`config.mk`:
```
export PLATFORM = asap7
export DESIGN_NAME = dmem_arbiter_flat
export DESIGN_NICKNAME = d
export VERILOG_FILES = /design/src/rtl/dmem_arbiter_pkg.sv /design/src/rtl/dmem_arbiter_if.sv /design/src/rtl/dmem_arbiter_starve_counter.sv /design/src/rtl/dmem_arbiter.sv /design/src/flat_wrapper.sv
export SDC_FILE = /design/constraint.sdc
export NUM_CORES = 1
export LEC_CHECK = 0
export ABC_CLOCK_PERIOD_IN_PS = 210
export BUFFER_PORTS_ARGS = -buffer_cell BUFx2_ASAP7_75t_R
export CORE_UTILIZATION = 23
export CORNER = BC
export CTS_CLUSTER_DIAMETER = 15
export CTS_CLUSTER_SIZE = 20
export DETAILED_ROUTE_END_ITERATION = 10
export HOLD_SLACK_MARGIN = 12.0
export RECOVER_POWER = 25
export SKIP_CTS_REPAIR_TIMING = 1
export SLEW_MARGIN = 20
export SYNTH_ARGS = -nofsm -noshare
export SYNTH_HDL_FRONTEND = slang
export SYNTH_HIERARCHICAL = 1
export SYNTH_MINIMUM_KEEP_SIZE = 0
export SYNTH_SLANG_ARGS = --single-unit
```
`constraint.sdc`:
```
# times in ps, capacitances in fF
create_clock -name clk -period 210 [get_ports clk]
set_input_delay 10.5 -clock clk [delete_from_list [all_inputs] [get_ports clk]]
set_output_delay 10.5 -clock clk [all_outputs]
set_load 0.5 [all_outputs]
```
`src/rtl/dmem_arbiter_pkg.sv`:
```
// rtl/dmem_arbiter_pkg.sv - shared types and defaults for the data-memory arbiter
package dmem_arbiter_pkg;

    localparam int ADDR_W_DEF = 32;
    localparam int DATA_W_DEF = 32;
    localparam int CNT_W      = 4;

    typedef enum logic [1:0] {
        OWN_NONE = 2'd0,
        OWN_CPU  = 2'd1,
        OWN_DMA  = 2'd2
    } owner_e;

    // A forced DMA grant beats the CPU; otherwise the CPU has priority and the
    // DMA master takes the memory whenever the CPU leaves it idle.
    function automatic owner_e pick_owner(input logic force_dma,
                                          input logic cpu_req,
                                          input logic dma_req);
        owner_e own;
        if (force_dma)    own = OWN_DMA;
        else if (cpu_req) own = OWN_CPU;
        else if (dma_req) own = OWN_DMA;
        else              own = OWN_NONE;
        return own;
    endfunction

endpackage

```
`src/rtl/dmem_arbiter_if.sv`:
```
// rtl/dmem_arbiter_if.sv - CPU, DMA and memory-side signal bundle for the arbiter
interface dmem_arbiter_if #(
    parameter int ADDR_W = 32,
    parameter int DATA_W = 32
);
    // MEM-stage side
    logic              cpu_re;
    logic              cpu_we;
    logic [ADDR_W-1:0] cpu_addr;
    logic [DATA_W-1:0] cpu_wdata;
    logic [DATA_W-1:0] cpu_rdata;
    logic              cpu_stall;

    // DMA / loader side
    logic              dma_req;
    logic              dma_we;
    logic [ADDR_W-1:0] dma_addr;
    logic [DATA_W-1:0] dma_wdata;
    logic              dma_gnt;
    logic [DATA_W-1:0] dma_rdata;
    logic              dma_rvalid;

    // Memory side
    logic [ADDR_W-1:0] mem_addr;
    logic [DATA_W-1:0] mem_wdata;
    logic              mem_we;
    logic              mem_re;
    logic [DATA_W-1:0] mem_rdata;

    // Debug
    logic [3:0]        starve_cnt;

    modport slave (
        input  cpu_re, cpu_we, cpu_addr, cpu_wdata,
        input  dma_req, dma_we, dma_addr, dma_wdata,
        input  mem_rdata,
        output cpu_rdata, cpu_stall,
        output dma_gnt, dma_rdata, dma_rvalid,
        output mem_addr, mem_wdata, mem_we, mem_re,
        output starve_cnt
    );

    modport master (
        output cpu_re, cpu_we, cpu_addr, cpu_wdata,
        output dma_req, dma_we, dma_addr, dma_wdata,
        output mem_rdata,
        input  cpu_rdata, cpu_stall,
        input  dma_gnt, dma_rdata, dma_rvalid,
        input  mem_addr, mem_wdata, mem_we, mem_re,
        input  starve_cnt
    );

endinterface

```
`src/rtl/dmem_arbiter_starve_counter.sv`:
```
// rtl/dmem_arbiter_starve_counter.sv - saturating 4-bit DMA starvation counter with clear
module dmem_arbiter_starve_counter
    import dmem_arbiter_pkg::*;
#(
    parameter int unsigned MAX = 4
) (
    input  logic             clk,
    input  logic             rst_n,
    input  logic             clr_i,
    input  logic             inc_i,
    output logic [CNT_W-1:0] cnt_o,
    output logic             at_max_o
);

    localparam logic [CNT_W-1:0] MAX_C = CNT_W'(MAX);

    logic [CNT_W-1:0] cnt_q;
    logic [CNT_W-1:0] cnt_d;

    // Clear wins over increment; increment stops at MAX.
    always_comb begin
        cnt_d = cnt_q;
        if (clr_i) begin
            cnt_d = '0;
        end else if (inc_i && (cnt_q != MAX_C)) begin
            cnt_d = cnt_q + 1'b1;
        end
    end

    // Count register.
    always_ff @(posedge clk or negedge rst_n) begin
        if (!rst_n) begin
            cnt_q <= '0;
        end else begin
            cnt_q <= cnt_d;
        end
    end

    assign cnt_o    = cnt_q;
    assign at_max_o = (cnt_q == MAX_C);

endmodule

```
`src/rtl/dmem_arbiter.sv`:
```
// rtl/dmem_arbiter.sv - shares the data memory between the MEM stage and a DMA master
module dmem_arbiter
    import dmem_arbiter_pkg::*;
#(
    parameter int          ADDR_W     = ADDR_W_DEF,
    parameter int          DATA_W     = DATA_W_DEF,
    parameter int unsigned STARVE_MAX = 4
) (
    input  logic           clk,
    input  logic           rst_n,
    dmem_arbiter_if.slave  bus
);

    owner_e            owner;
    logic              cpu_req;
    logic              force_dma;
    logic              cnt_clr;
    logic              cnt_inc;
    logic              at_max;
    logic [CNT_W-1:0]  starve_cnt;

    logic [DATA_W-1:0] dma_rdata_q;
    logic              dma_rvalid_q;

    // Ownership decision for this cycle; a starved DMA master is forced in.
    always_comb begin
        cpu_req   = bus.cpu_re | bus.cpu_we;
        force_dma = bus.dma_req & at_max;
        owner     = pick_owner(force_dma, cpu_req, bus.dma_req);
    end

    // Memory port mux; a CPU re+we collision is treated as a store.
    always_comb begin
        bus.mem_addr  = '0;
        bus.mem_wdata = '0;
        bus.mem_we    = 1'b0;
        bus.mem_re    = 1'b0;
        case (owner)
            OWN_CPU: begin
                bus.mem_addr  = bus.cpu_addr;
                bus.mem_wdata = bus.cpu_wdata;
                bus.mem_we    = bus.cpu_we;
                bus.mem_re    = bus.cpu_re & ~bus.cpu_we;
            end
            OWN_DMA: begin
                bus.mem_addr  = bus.dma_addr;
                bus.mem_wdata = bus.dma_wdata;
                bus.mem_we    = bus.dma_we;
                bus.mem_re    = ~bus.dma_we;
            end
            default: ;
        endcase
    end

    // Starvation tracking: count DMA losses, reset on a grant or when DMA is idle.
    always_comb begin
        cnt_clr = ~bus.dma_req | (owner == OWN_DMA);
        cnt_inc = bus.dma_req & (owner == OWN_CPU);
    end

    dmem_arbiter_starve_counter #(
        .MAX (STARVE_MAX)
    ) u_starve (
        .clk      (clk),
        .rst_n    (rst_n),
        .clr_i    (cnt_clr),
        .inc_i    (cnt_inc),
        .cnt_o    (starve_cnt),
        .at_max_o (at_max)
    );

    // DMA read return: capture memory data on a read grant, pulse valid for one cycle.
    always_ff @(posedge clk or negedge rst_n) begin
        if (!rst_n) begin
            dma_rdata_q  <= '0;
            dma_rvalid_q <= 1'b0;
        end else begin
            dma_rvalid_q <= 1'b0;
            if ((owner == OWN_DMA) && !bus.dma_we) begin
                dma_rdata_q  <= bus.mem_rdata;
                dma_rvalid_q <= 1'b1;
            end
        end
    end

    // Output drive; the CPU only stalls when it actually wanted the memory.
    always_comb begin
        bus.cpu_rdata  = bus.mem_rdata;
        bus.cpu_stall  = cpu_req & (owner == OWN_DMA);
        bus.dma_gnt    = (owner == OWN_DMA);
        bus.dma_rdata  = dma_rdata_q;
        bus.dma_rvalid = dma_rvalid_q;
        bus.starve_cnt = starve_cnt;
    end

endmodule

```
`src/flat_wrapper.sv`:
```
// flat-port wrapper written by rule: the top's interface ports become plain ports
module dmem_arbiter_flat import dmem_arbiter_pkg::*;
#(
    parameter int          ADDR_W     = ADDR_W_DEF,
    parameter int          DATA_W     = DATA_W_DEF,
    parameter int unsigned STARVE_MAX = 4
)
  (clk, rst_n, bus_cpu_re, bus_cpu_we, bus_cpu_addr, bus_cpu_wdata, bus_dma_req, bus_dma_we, bus_dma_addr, bus_dma_wdata, bus_mem_rdata, bus_cpu_rdata, bus_cpu_stall, bus_dma_gnt, bus_dma_rdata, bus_dma_rvalid, bus_mem_addr, bus_mem_wdata, bus_mem_we, bus_mem_re, bus_starve_cnt);
  dmem_arbiter_if #(.ADDR_W(ADDR_W), .DATA_W(DATA_W)) bus_i ();
  input  logic clk;
  input  logic rst_n;
  input wire logic [$bits(bus_i.cpu_re)-1:0] bus_cpu_re;
  input wire logic [$bits(bus_i.cpu_we)-1:0] bus_cpu_we;
  input wire logic [$bits(bus_i.cpu_addr)-1:0] bus_cpu_addr;
  input wire logic [$bits(bus_i.cpu_wdata)-1:0] bus_cpu_wdata;
  input wire logic [$bits(bus_i.dma_req)-1:0] bus_dma_req;
  input wire logic [$bits(bus_i.dma_we)-1:0] bus_dma_we;
  input wire logic [$bits(bus_i.dma_addr)-1:0] bus_dma_addr;
  input wire logic [$bits(bus_i.dma_wdata)-1:0] bus_dma_wdata;
  input wire logic [$bits(bus_i.mem_rdata)-1:0] bus_mem_rdata;
  output wire logic [$bits(bus_i.cpu_rdata)-1:0] bus_cpu_rdata;
  output wire logic [$bits(bus_i.cpu_stall)-1:0] bus_cpu_stall;
  output wire logic [$bits(bus_i.dma_gnt)-1:0] bus_dma_gnt;
  output wire logic [$bits(bus_i.dma_rdata)-1:0] bus_dma_rdata;
  output wire logic [$bits(bus_i.dma_rvalid)-1:0] bus_dma_rvalid;
  output wire logic [$bits(bus_i.mem_addr)-1:0] bus_mem_addr;
  output wire logic [$bits(bus_i.mem_wdata)-1:0] bus_mem_wdata;
  output wire logic [$bits(bus_i.mem_we)-1:0] bus_mem_we;
  output wire logic [$bits(bus_i.mem_re)-1:0] bus_mem_re;
  output wire logic [$bits(bus_i.starve_cnt)-1:0] bus_starve_cnt;
  assign bus_i.cpu_re = bus_cpu_re;
  assign bus_i.cpu_we = bus_cpu_we;
  assign bus_i.cpu_addr = bus_cpu_addr;
  assign bus_i.cpu_wdata = bus_cpu_wdata;
  assign bus_i.dma_req = bus_dma_req;
  assign bus_i.dma_we = bus_dma_we;
  assign bus_i.dma_addr = bus_dma_addr;
  assign bus_i.dma_wdata = bus_dma_wdata;
  assign bus_i.mem_rdata = bus_mem_rdata;
  assign bus_cpu_rdata = bus_i.cpu_rdata;
  assign bus_cpu_stall = bus_i.cpu_stall;
  assign bus_dma_gnt = bus_i.dma_gnt;
  assign bus_dma_rdata = bus_i.dma_rdata;
  assign bus_dma_rvalid = bus_i.dma_rvalid;
  assign bus_mem_addr = bus_i.mem_addr;
  assign bus_mem_wdata = bus_i.mem_wdata;
  assign bus_mem_we = bus_i.mem_we;
  assign bus_mem_re = bus_i.mem_re;
  assign bus_starve_cnt = bus_i.starve_cnt;
  dmem_arbiter #(.ADDR_W(ADDR_W), .DATA_W(DATA_W), .STARVE_MAX(STARVE_MAX)) u_core (.clk(clk), .rst_n(rst_n), .bus(bus_i));
endmodule
```
==> metrics.md, run 1 <==
| Metric | Value |
|---|---|
| Chip height | `16.5 um` |
| Max FO, Critical Path | `9` |
| Fin crit share | `122%` |
| Hold depth | `5` |
| Setup violators final | `100` |
| Crit end category | `output port` |
| Initial Util | `23.4%` |
| GR Overflow Total | `0` |
| Die width | `16.5 um` |
| Fraction of layout cells with a size suffix above 1 | `76.6%` |
| Nets | `926` |
| Unique masters post-synth | `33` |
| Drt initial violations | `84` |
| RSZ-0062 raised after global routing | `true` |
| Dpl ws | `4.49 ps` |
| Relative slew slack | `66.4%` |
| Worst-margin pin slew | `107 ps` |
| Pre-antenna DRT Iters | `4` |
| IO Count | `303` |
| CTS max path bufs | `2` |
| Vias in the first global route | `4734` |
| Status | `finished, violations left` |
| Synth area leaders | `DFFASRHQNx1, OA211x2, AO21x2, AO22x2, BUFx2` |
| DR WL/cell | `2.11 um` |
| Worst VDD drop | `2.90 mV` |
| Residual DRC | `0` |
| Setup crit start kind | `flop` |
| Leakage | `0.0477 uW` |
| I/O Buffers | `302` |
| Top-area cell type share of the netlist area | `28.9%` |
| Failing checks | `setup timing` |
| Syn Inst Count | `379` |
| Worst reg2reg path depth | `10` |
| Reg2Reg Setup Slack | `-16 ps` |
| Yosys warnings | `34` |
| Synth area leader | `DFFASRHQNx1` |
| Post-DP Area | `70.1 sq um` |
| WL final | `1830 um` |
| Post-synthesis average cell area | `0.128 sq um` |
| Core area | `207 sq um` |
| Average via count per standard cell | `6.31` |
| Root Driver | `BUFx4` |
| Vias | `5469` |
| CTS buffer count | `5` |
| Post-layout min period | `256 ps` |
| Antenna viol nets, final | `0` |
| Fin area | `79.9 sq um` |
| Worst-skew pair later-pin latency | `42 ps` |
| Crit Path Class | `reg2out` |
| Clock sinks | `37` |
| Htree depth | `2` |
| CP arrival | `246 ps` |
| Clock skew | `2.74 ps` |
| Fin Setup TNS | `-3102 ps` |
| First-pass GRT wire length | `2440 um` |
| Die area | `273 sq um` |
| FP Rows | `53` |
| P&R area growth vs syn | `64.7%` |
| CTS tree | `built` |
| Mapped cell area | `48.5 sq um` |
| Final Hold Viols | `0` |
| N_diodes | `0` |
| RePlAce Congestion | `0.597` |
| Max-slew violation count | `0` |
| Flops & latches, synth | `37` |
| Hold Crit Class | `in2reg` |
| Largest net degree at the start of global routing | `59` |
| All-Layer GR Usage | `7.02%` |
| Max Cap Violations | `0` |
| Final worst-path setup slack | `-46.1 ps` |
| Clk pin slew, worst setup/hold paths | `17 ps` |
| Fmax | `3900 MHz` |
| Register area share after synthesis | `28.9%` |
| Post-DP HPWL | `1350 um` |
| Pwr/cell area | `11500 mW/mm^2` |
| WP data required | `200 ps` |
[cell type report]
cell class / count / area, sq um
Clock buffer: 7 / 0.758
Clock inverter: 1 / 0.0729
Fill cell: 1000 / 127
Inverter: 46 / 2.11
Multi-Input combinational cell: 221 / 24.7
Sequential cell: 37 / 14.0
Tap cell: 106 / 3.09
Tie cell: 37 / 1.62
Timing Repair Buffer: 412 / 33.5
[state kept, by name (all words and copies together), names as in the netlist]
register and cells:
u_core/u_starve/cnt_o 4, u_core/bus.dma_rvalid 1, u_core/bus.dma_rdata 32
[cells by family after synthesis]
| logic type | synth area share (%) |
|---|---|
| simple gates | 10.0 |
| buf+inv | 20.1 |
| other cells | 0.180 |
| flops | 28.9 |
| compound gates | 40.8 |
[worst paths after layout]
kind	from	to
max in group asynchronous	rst_n	u_core/bus.dma_rdata[1]$_DFFE_PN0P_
min	bus_mem_rdata[11]	u_core/bus.dma_rdata[11]$_DFFE_PN0P_
max	u_core/u_starve/cnt_o[2]$_DFFE_PN0P_	bus_mem_addr[20]
max reg2reg	u_core/u_starve/cnt_o[2]$_DFFE_PN0P_	u_core/bus.dma_rdata[10]$_DFFE_PN0P_
min in group asynchronous	rst_n	u_core/bus.dma_rdata[0]$_DFFE_PN0P_
min reg2reg	u_core/bus.dma_rdata[11]$_DFFE_PN0P_	u_core/bus.dma_rdata[11]$_DFFE_PN0P_
[Yosys cell counts (all sizes together)]
cell / instances
AOI21: 1
NOR2: 3
OA211: 64
OA21: 3
NOR3: 1
NAND2: 3
INV: 46
OR3: 3
OAI21: 2
AO21: 65
AO22: 31
AND2: 2
BUF: 73
AND4: 1
AO211: 1
OR2: 3
AOI22: 1
TIEHI: 2
OR5: 1
AND3: 34
OA31: 1
DFFASRHQN: 37
AO33: 1
[power breakdown]
group          internal [uW]  total, uW  switching (uW)
clock                   86.8        175            88.0
combinational            291        465             174
sequential               269        283            14.2
[metal layers]
metal | global-route usage, % | vias to the layer above | wire [um]
M7 | 0 | - | 0
M6 | 0 | 0 | 0
M5 | 2.48 | 2 | 98
M4 | 5.67 | 112 | 331
M3 | 12.1 | 524 | 776
M2 | 14.6 | 2777 | 621
M1 | - | 2054 | -
[cells in the final DEF, fill, tap and decap left out, drive strengths merged]
cell type  netlist  routed
OR3              3       3
OR5              1       1
AOI21            1       1
OAI21            2       2
INV             46      47
AO33             1       1
AO211            1       1
AO21            65      65
AND3            34      34
AO22            31      31
BUF             73     419
OA21             3       3
OR2              3       3
AND2             2       2
DFFASRHQN       37      37
NOR2             3       3
NOR3             1       1
AOI22            1       1
AND4             1       1
OA31             1       1
TIEHI            2      37
OA211           64      64
NAND2            3       3
[through the flow]
stage | std cells | utilization [%] | total power [uW] | hold slack, ps
5_1_grt | 867 | 38.6 | 957 | 12.1
6_report | 867 | 38.6 | 922 | 11.6
4_1_cts | 776 | 34.2 | 876 | -12.6
3_3_place_gp | 768 | 33.8 | 701 | 34.5
2_1_floorplan | 414 | - | 519 | -6.40
3_5_place_dp | 768 | 33.8 | 701 | 34.0
[worst max-delay path: stages (launching register included)]
cell	delay (ps)
DFFASRHQNx1	43
INVx1	11
AND3x1	22
AND2x4	19
BUFx6f	14
NAND2x2	8
AND2x6	21
BUFx3	17
BUFx12f	13
AO21x2	17
BUFx2	13
No activity file was read; power rests on OpenSTA's default activity.
==> run 2, diff against run 1 <==
--- a/config.mk
+++ b/config.mk
@@ -7,12 +7,13 @@
 export LEC_CHECK = 0
 export ABC_CLOCK_PERIOD_IN_PS = 210
 export BUFFER_PORTS_ARGS = -buffer_cell BUFx2_ASAP7_75t_R
-export CORE_UTILIZATION = 23
+export CORE_UTILIZATION = 38
 export CORNER = BC
 export CTS_CLUSTER_DIAMETER = 15
 export CTS_CLUSTER_SIZE = 20
 export DETAILED_ROUTE_END_ITERATION = 10
 export HOLD_SLACK_MARGIN = 12.0
+export PLACE_DENSITY = 0.79
 export RECOVER_POWER = 25
 export SKIP_CTS_REPAIR_TIMING = 1
 export SLEW_MARGIN = 20
==> run 2 against run 1 <==
Against the previous run:
- the flow still finishes with violations (setup timing)
- worst hold slack worse by 6.2 ps
- die area down 35%
- critical path depth decreased by 2
- clock skew increased by 0.60 ps
- worst setup slack better by 16 ps
- clock power decreased by 6%
- sequential share of layout area rose by 0.43 points
- largest cell class unchanged
==> metrics.md, run 2 (same netlist as run 1, synthesis figures left out) <==
| Metric | Value |
|---|---|
| Top delay family on crit path | `simple AND/OR/NAND/NOR gates` |
| Crit end category | `output port` |
| Initial Util | `39.0%` |
| Filler cells | `596` |
| WL final | `1810 um` |
| CP Buf/Inv Count | `3` |
| Crit Path Class | `reg2out` |
| Pre-antenna DRT Iters | `4` |
| Worst-margin pin slew | `132 ps` |
| Hold Crit Class | `in2async` |
| Root Driver | `BUFx4` |
| Global routing usage on M4 | `7.99%` |
| Clock skew | `3.33 ps` |
| Final worst-path setup slack | `-30.6 ps` |
| RePlAce Congestion | `0.636` |
| CTS buffer count | `5` |
| Leakage | `0.0460 uW` |
| Max-slew violation count | `0` |
| Status | `finished, violations left` |
| RSZ-0062 raised after global routing | `true` |
| Drt initial violations | `127` |
| Vias in the first global route | `4883` |
| Fmax | `4160 MHz` |
| CP arrival | `230 ps` |
| Failing checks | `setup timing` |
| Fin crit share | `115%` |
| Setup crit start kind | `flop` |
| Design internal power | `620 uW` |
| N_diodes | `0` |
| IO Count | `303` |
| Nets | `919` |
| Chip height | `13.3 um` |
| Fraction of layout cells with a size suffix above 1 | `76.5%` |
| GR Overflow Total | `0` |
| Combinational Power Share | `50.8%` |
| Largest register FFs | `32` |
| WP data required | `200 ps` |
| DR WL/cell | `2.16 um` |
| Worst-skew pair later-pin latency | `42 ps` |
| CTS max path bufs | `2` |
| Global Route M2 Usage | `20.8%` |
| Largest net degree at the start of global routing | `65` |
| Worst path cell trace | `INVx1 > AND3x2 > AND2x4 > NAND2x2 > AND2x6 > BUFx12f > AO21x2 > BUFx3` |
| Max FO, Critical Path | `14` |
| Most frequent cells in the layout | `BUFx2, OA211x2, AO21x2` |
| Switching Fraction | `31.6%` |
| Layer with the highest usage | `M2` |
| M3 GRT Util | `18.0%` |
| CTS tree | `built` |
| Crit-path slowest cell | `DFFASRHQNx1` |
| Residual DRC | `0` |
| Most common cell after layout, fill and taps aside | `BUFx2` |
| Vias | `5542` |
| Slowest Stage Delay on Critical Path | `44 ps` |
| Net switching power | `287 uW` |
| Die area | `177 sq um` |
| Worst VDD drop | `10.7 mV` |
| Antenna viol nets, final | `0` |
| Post-layout min period | `241 ps` |
| Dpl ws | `6.48 ps` |
| Clk pin slew, worst setup/hold paths | `19 ps` |
| All-Layer GR Usage | `10.3%` |
| Clock sinks | `37` |
| Post-DP HPWL | `1280 um` |
| Pwr/cell area | `11600 mW/mm^2` |
| Fin Setup TNS | `-1726 ps` |
| Max Cap Violations | `0` |
| Clock share of power | `18.1%` |
| I/O Buffers | `302` |
| Htree depth | `2` |
| Die width | `13.3 um` |
| Relative slew slack | `58.7%` |
| P&R area growth vs syn | `60.8%` |
| Final Hold Viols | `0` |
| Average via count per standard cell | `6.63` |
| Final core occ | `62.7%` |
| Setup violators final | `67` |
| Flop pwr share | `31.2%` |
| First-pass GRT wire length | `2410 um` |
| Core area | `124 sq um` |
| FP Rows | `41` |
-- run 2: cell count changes in the layout (fill, tap and decap cells not counted), sizes merged --
cell  change
INV       +2
AND2      +3
BUF      -12
-- run 2: power groups by stage --
stage                     Combinational (uW)  Sequential [uW]  Clock (uW)
final                                    460              283         164
after global routing                     480              284         174
after CTS                                406              282         167
after detailed placement                 403              289           0
after global placement                   401              288           0
after floorplan                          231              288           0
-- run 2: layer usage --
| metal | routed length, um | vias to the layer above |
|---|---|---|
| M1 | - | 2043 |
| M2 | 545 | 2750 |
| M3 | 806 | 598 |
| M4 | 317 | 151 |
| M5 | 137 | 0 |
| M6 | 0 | 0 |
| M7 | 0 | - |
-- run 2: per-stage QoR --
| stage | power [uW] | hold WS (ps) | area [sq um] | cells |
|---|---|---|---|---|
| floorplan | 519 | -6.40 | 50.2 | 414 |
| finish | 907 | 5.37 | 78.0 | 836 |
| global route | 938 | 10.3 | 78.0 | 836 |
| detailed placement | 692 | 36.1 | 68.4 | 738 |
| global placement | 689 | 34.4 | 68.4 | 738 |
| CTS | 855 | -11.3 | 69.1 | 746 |
-- run 2: path summary, 6_finish.rpt --
path	startpoint	to	slack (ps)	cells after the start
max in group asynchronous	rst_n	u_core/bus.dma_rdata[14]$_DFFE_PN0P_	170	3
hold reg to reg	u_core/bus.dma_rdata[11]$_DFFE_PN0P_	u_core/bus.dma_rdata[11]$_DFFE_PN0P_	40	1
setup / recovery	u_core/u_starve/cnt_o[2]$_DFFE_PN0P_	bus_mem_wdata[15]	-31	8
hold / removal	rst_n	u_core/bus.dma_rdata[27]$_DFFE_PN0P_	5	3
min in group clk	bus_dma_req	u_core/bus.dma_rdata[11]$_DFFE_PN0P_	11	3
setup reg to reg	u_core/u_starve/cnt_o[2]$_DFFE_PN0P_	u_core/bus.dma_rdata[14]$_DFFE_PN0P_	5	8
-- run 2: area by class of cell --
class	count	area (sq um)	share of cell area [%]
clock buffers	5	0.510	0.654
flip-flops and latches	37	14.0	18.0
clock inverters	3	0.248	0.318
multi-input cells	224	25.2	32.3
inverters	46	2.10	2.69
well taps	82	2.39	3.07
tie cells	37	1.62	2.07
repair buffers	402	31.9	40.9
-- run 2: tightest hold or removal path, cell delays in order --
cell and delay [ps]:
BUFx2 10, BUFx2 11, BUFx2 45
==> run 3, diff against run 2 <==
--- a/config.mk
+++ b/config.mk
@@ -12,11 +12,12 @@
 export CTS_CLUSTER_DIAMETER = 15
 export CTS_CLUSTER_SIZE = 20
 export DETAILED_ROUTE_END_ITERATION = 10
+export GPL_ROUTABILITY_DRIVEN = 1
 export HOLD_SLACK_MARGIN = 12.0
 export PLACE_DENSITY = 0.79
 export RECOVER_POWER = 25
+export REMOVE_ABC_BUFFERS = 1
 export SKIP_CTS_REPAIR_TIMING = 1
-export SLEW_MARGIN = 20
 export SYNTH_ARGS = -nofsm -noshare
 export SYNTH_HDL_FRONTEND = slang
 export SYNTH_HIERARCHICAL = 1
==> run 3 against run 2 <==
Against the previous run:
- the flow still finishes with violations (setup timing)
- combinational power is 0.9% higher
- fmax is 0.61% lower
- total power is 1.7% higher
- largest power group unchanged
==> metrics.md, run 3 (same netlist as run 1, synthesis figures left out) <==
| Metric | Value |
|---|---|
| Residual DRC | `0` |
| Post-DP HPWL | `1350 um` |
| GR Overflow Total | `0` |
| CP arrival | `232 ps` |
| First-pass GRT wire length | `2390 um` |
| Die width | `13.3 um` |
| Setup violators final | `67` |
| Overall power | `923 uW` |
| Status | `finished, violations left` |
| Crit-path slowest cell | `DFFASRHQNx1` |
| RSZ-0062 raised after global routing | `true` |
| CP Buf/Inv Count | `3` |
| Initial Util | `39.0%` |
| Crit Path Class | `reg2out` |
| Chip height | `13.3 um` |
| Failing checks | `setup timing` |
| FP Rows | `41` |
| Final Hold Viols | `0` |
| Core area | `124 sq um` |
| Clock sinks | `37` |
| Root Driver | `BUFx4` |
| Die area | `177 sq um` |
| Final worst-path setup slack | `-32.1 ps` |
| Slowest Stage Delay on Critical Path | `44 ps` |
| Max Cap Violations | `0` |
| Fin crit share | `115%` |
| Clock skew | `2.31 ps` |
| Drt initial violations | `100` |
| Top delay family on crit path | `compound AO/OA/AOI/OAI gates` |
| Nets | `908` |
| Average via count per standard cell | `6.65` |
| Htree depth | `2` |
| Worst-margin pin slew | `128 ps` |
| DR WL/cell | `2.18 um` |
| Most frequent cells in the layout | `BUFx2, BUFx3, OA211x2` |
| Vias | `5486` |
| Relative slew slack | `60.1%` |
| Worst-skew pair later-pin latency | `41 ps` |
| Largest net degree at the start of global routing | `65` |
| Most common cell after layout, fill and taps aside | `BUFx2` |
| Fin Setup TNS | `-1577 ps` |
| Setup crit start kind | `flop` |
| P&R area growth vs syn | `59.1%` |
| Leakage | `0.0449 uW` |
| Post-layout min period | `242 ps` |
| CTS max path bufs | `2` |
| Hold Crit Class | `in2async` |
| CTS tree | `built` |
| Vias in the first global route | `4774` |
| I/O Buffers | `302` |
| Pre-antenna DRT Iters | `6` |
| RePlAce Congestion | `0.584` |
| Fraction of layout cells with a size suffix above 1 | `76.2%` |
| Antenna viol nets, final | `0` |
| Crit end category | `output port` |
| Max-slew violation count | `0` |
| N_diodes | `0` |
| Pwr/cell area | `12000 mW/mm^2` |
| All-Layer GR Usage | `10.5%` |
| WP data required | `200 ps` |
| Filler cells | `596` |
| CTS buffer count | `5` |
| Largest register FFs | `32` |
| Worst path cell trace | `INVx1 > AND3x2 > AND2x4 > BUFx12f > OA211x2 > AO21x2 > BUFx3` |
| Max FO, Critical Path | `47` |
| IO Count | `303` |
| Fmax | `4130 MHz` |
| Worst VDD drop | `9.71 mV` |
| Clk pin slew, worst setup/hold paths | `17 ps` |
| WL final | `1800 um` |
## run 3: cell count changes in the layout (fill, tap and decap cells not counted), sizes merged
cell / change
BUF: -7
AND2: -2
INV: -2
## run 3: worst paths after layout
check | startpoint | endpoint | slack (ps) | depth (start not counted)
max | u_core/u_starve/cnt_o[2]$_DFFE_PN0P_ | bus_mem_addr[8] | -32 | 7
min | rst_n | u_core/bus.dma_rdata[8]$_DFFE_PN0P_ | 9 | 3
max in group asynchronous | rst_n | u_core/u_starve/cnt_o[1]$_DFFE_PN0P_ | 168 | 3
max reg2reg | u_core/u_starve/cnt_o[2]$_DFFE_PN0P_ | u_core/u_starve/cnt_o[3]$_DFFE_PN0P_ | 4 | 9
min reg2reg | u_core/bus.dma_rdata[11]$_DFFE_PN0P_ | u_core/bus.dma_rdata[11]$_DFFE_PN0P_ | 39 | 1
min in group clk | bus_mem_rdata[11] | u_core/bus.dma_rdata[11]$_DFFE_PN0P_ | 13 | 5
## run 3: report_power, final
part           total [uW]  switching [uW]  internal, uW
clock network         175            87.7          86.8
registers             284            15.2           269
logic                 464             175           290
## run 3: worst min-delay path, stage by stage
cell and delay, ps:
BUFx2 10, BUFx2 12, BUFx2 46
## run 3: routing by layer
layer  vias to the layer above  track usage (%)  routed length, um
M3                         587             19.5                841
M2                        2753             19.8                533
M4                         127             9.38                339
M6                           0                0                  0
M1                        2019                -                  -
M5                           0             3.64                 80
M7                           -                0                  0
## run 3: area by class of cell
type / instances / area, sq um / share of cell area (%)
tap: 82 / 2.39 / 3.10
multi-input combinational: 222 / 24.9 / 32.3
clock inverter: 1 / 0.0729 / 0.0944
sequential: 37 / 14.0 / 18.2
inverter: 46 / 2.10 / 2.72
clock buffer: 7 / 0.758 / 0.982
tie: 37 / 1.62 / 2.10
timing repair buffer: 393 / 31.3 / 40.5
## run 3: per-stage QoR
step / std cells / instance area, sq um / hold slack (ps) / worst slack [ps] / utilization, %
after global placement: 740 / 68.4 / 35.2 / 11.4 / 55.0
after detailed placement: 740 / 68.4 / 35.1 / 7.01 / 55.0
after global routing: 825 / 77.2 / 13.2 / -31.5 / 62.1
after floorplan: 341 / 42.3 / -6.40 / -86.8 / -
final: 825 / 77.2 / 8.74 / -32.1 / 62.1
after CTS: 748 / 69.3 / -10.8 / -36.7 / 55.7
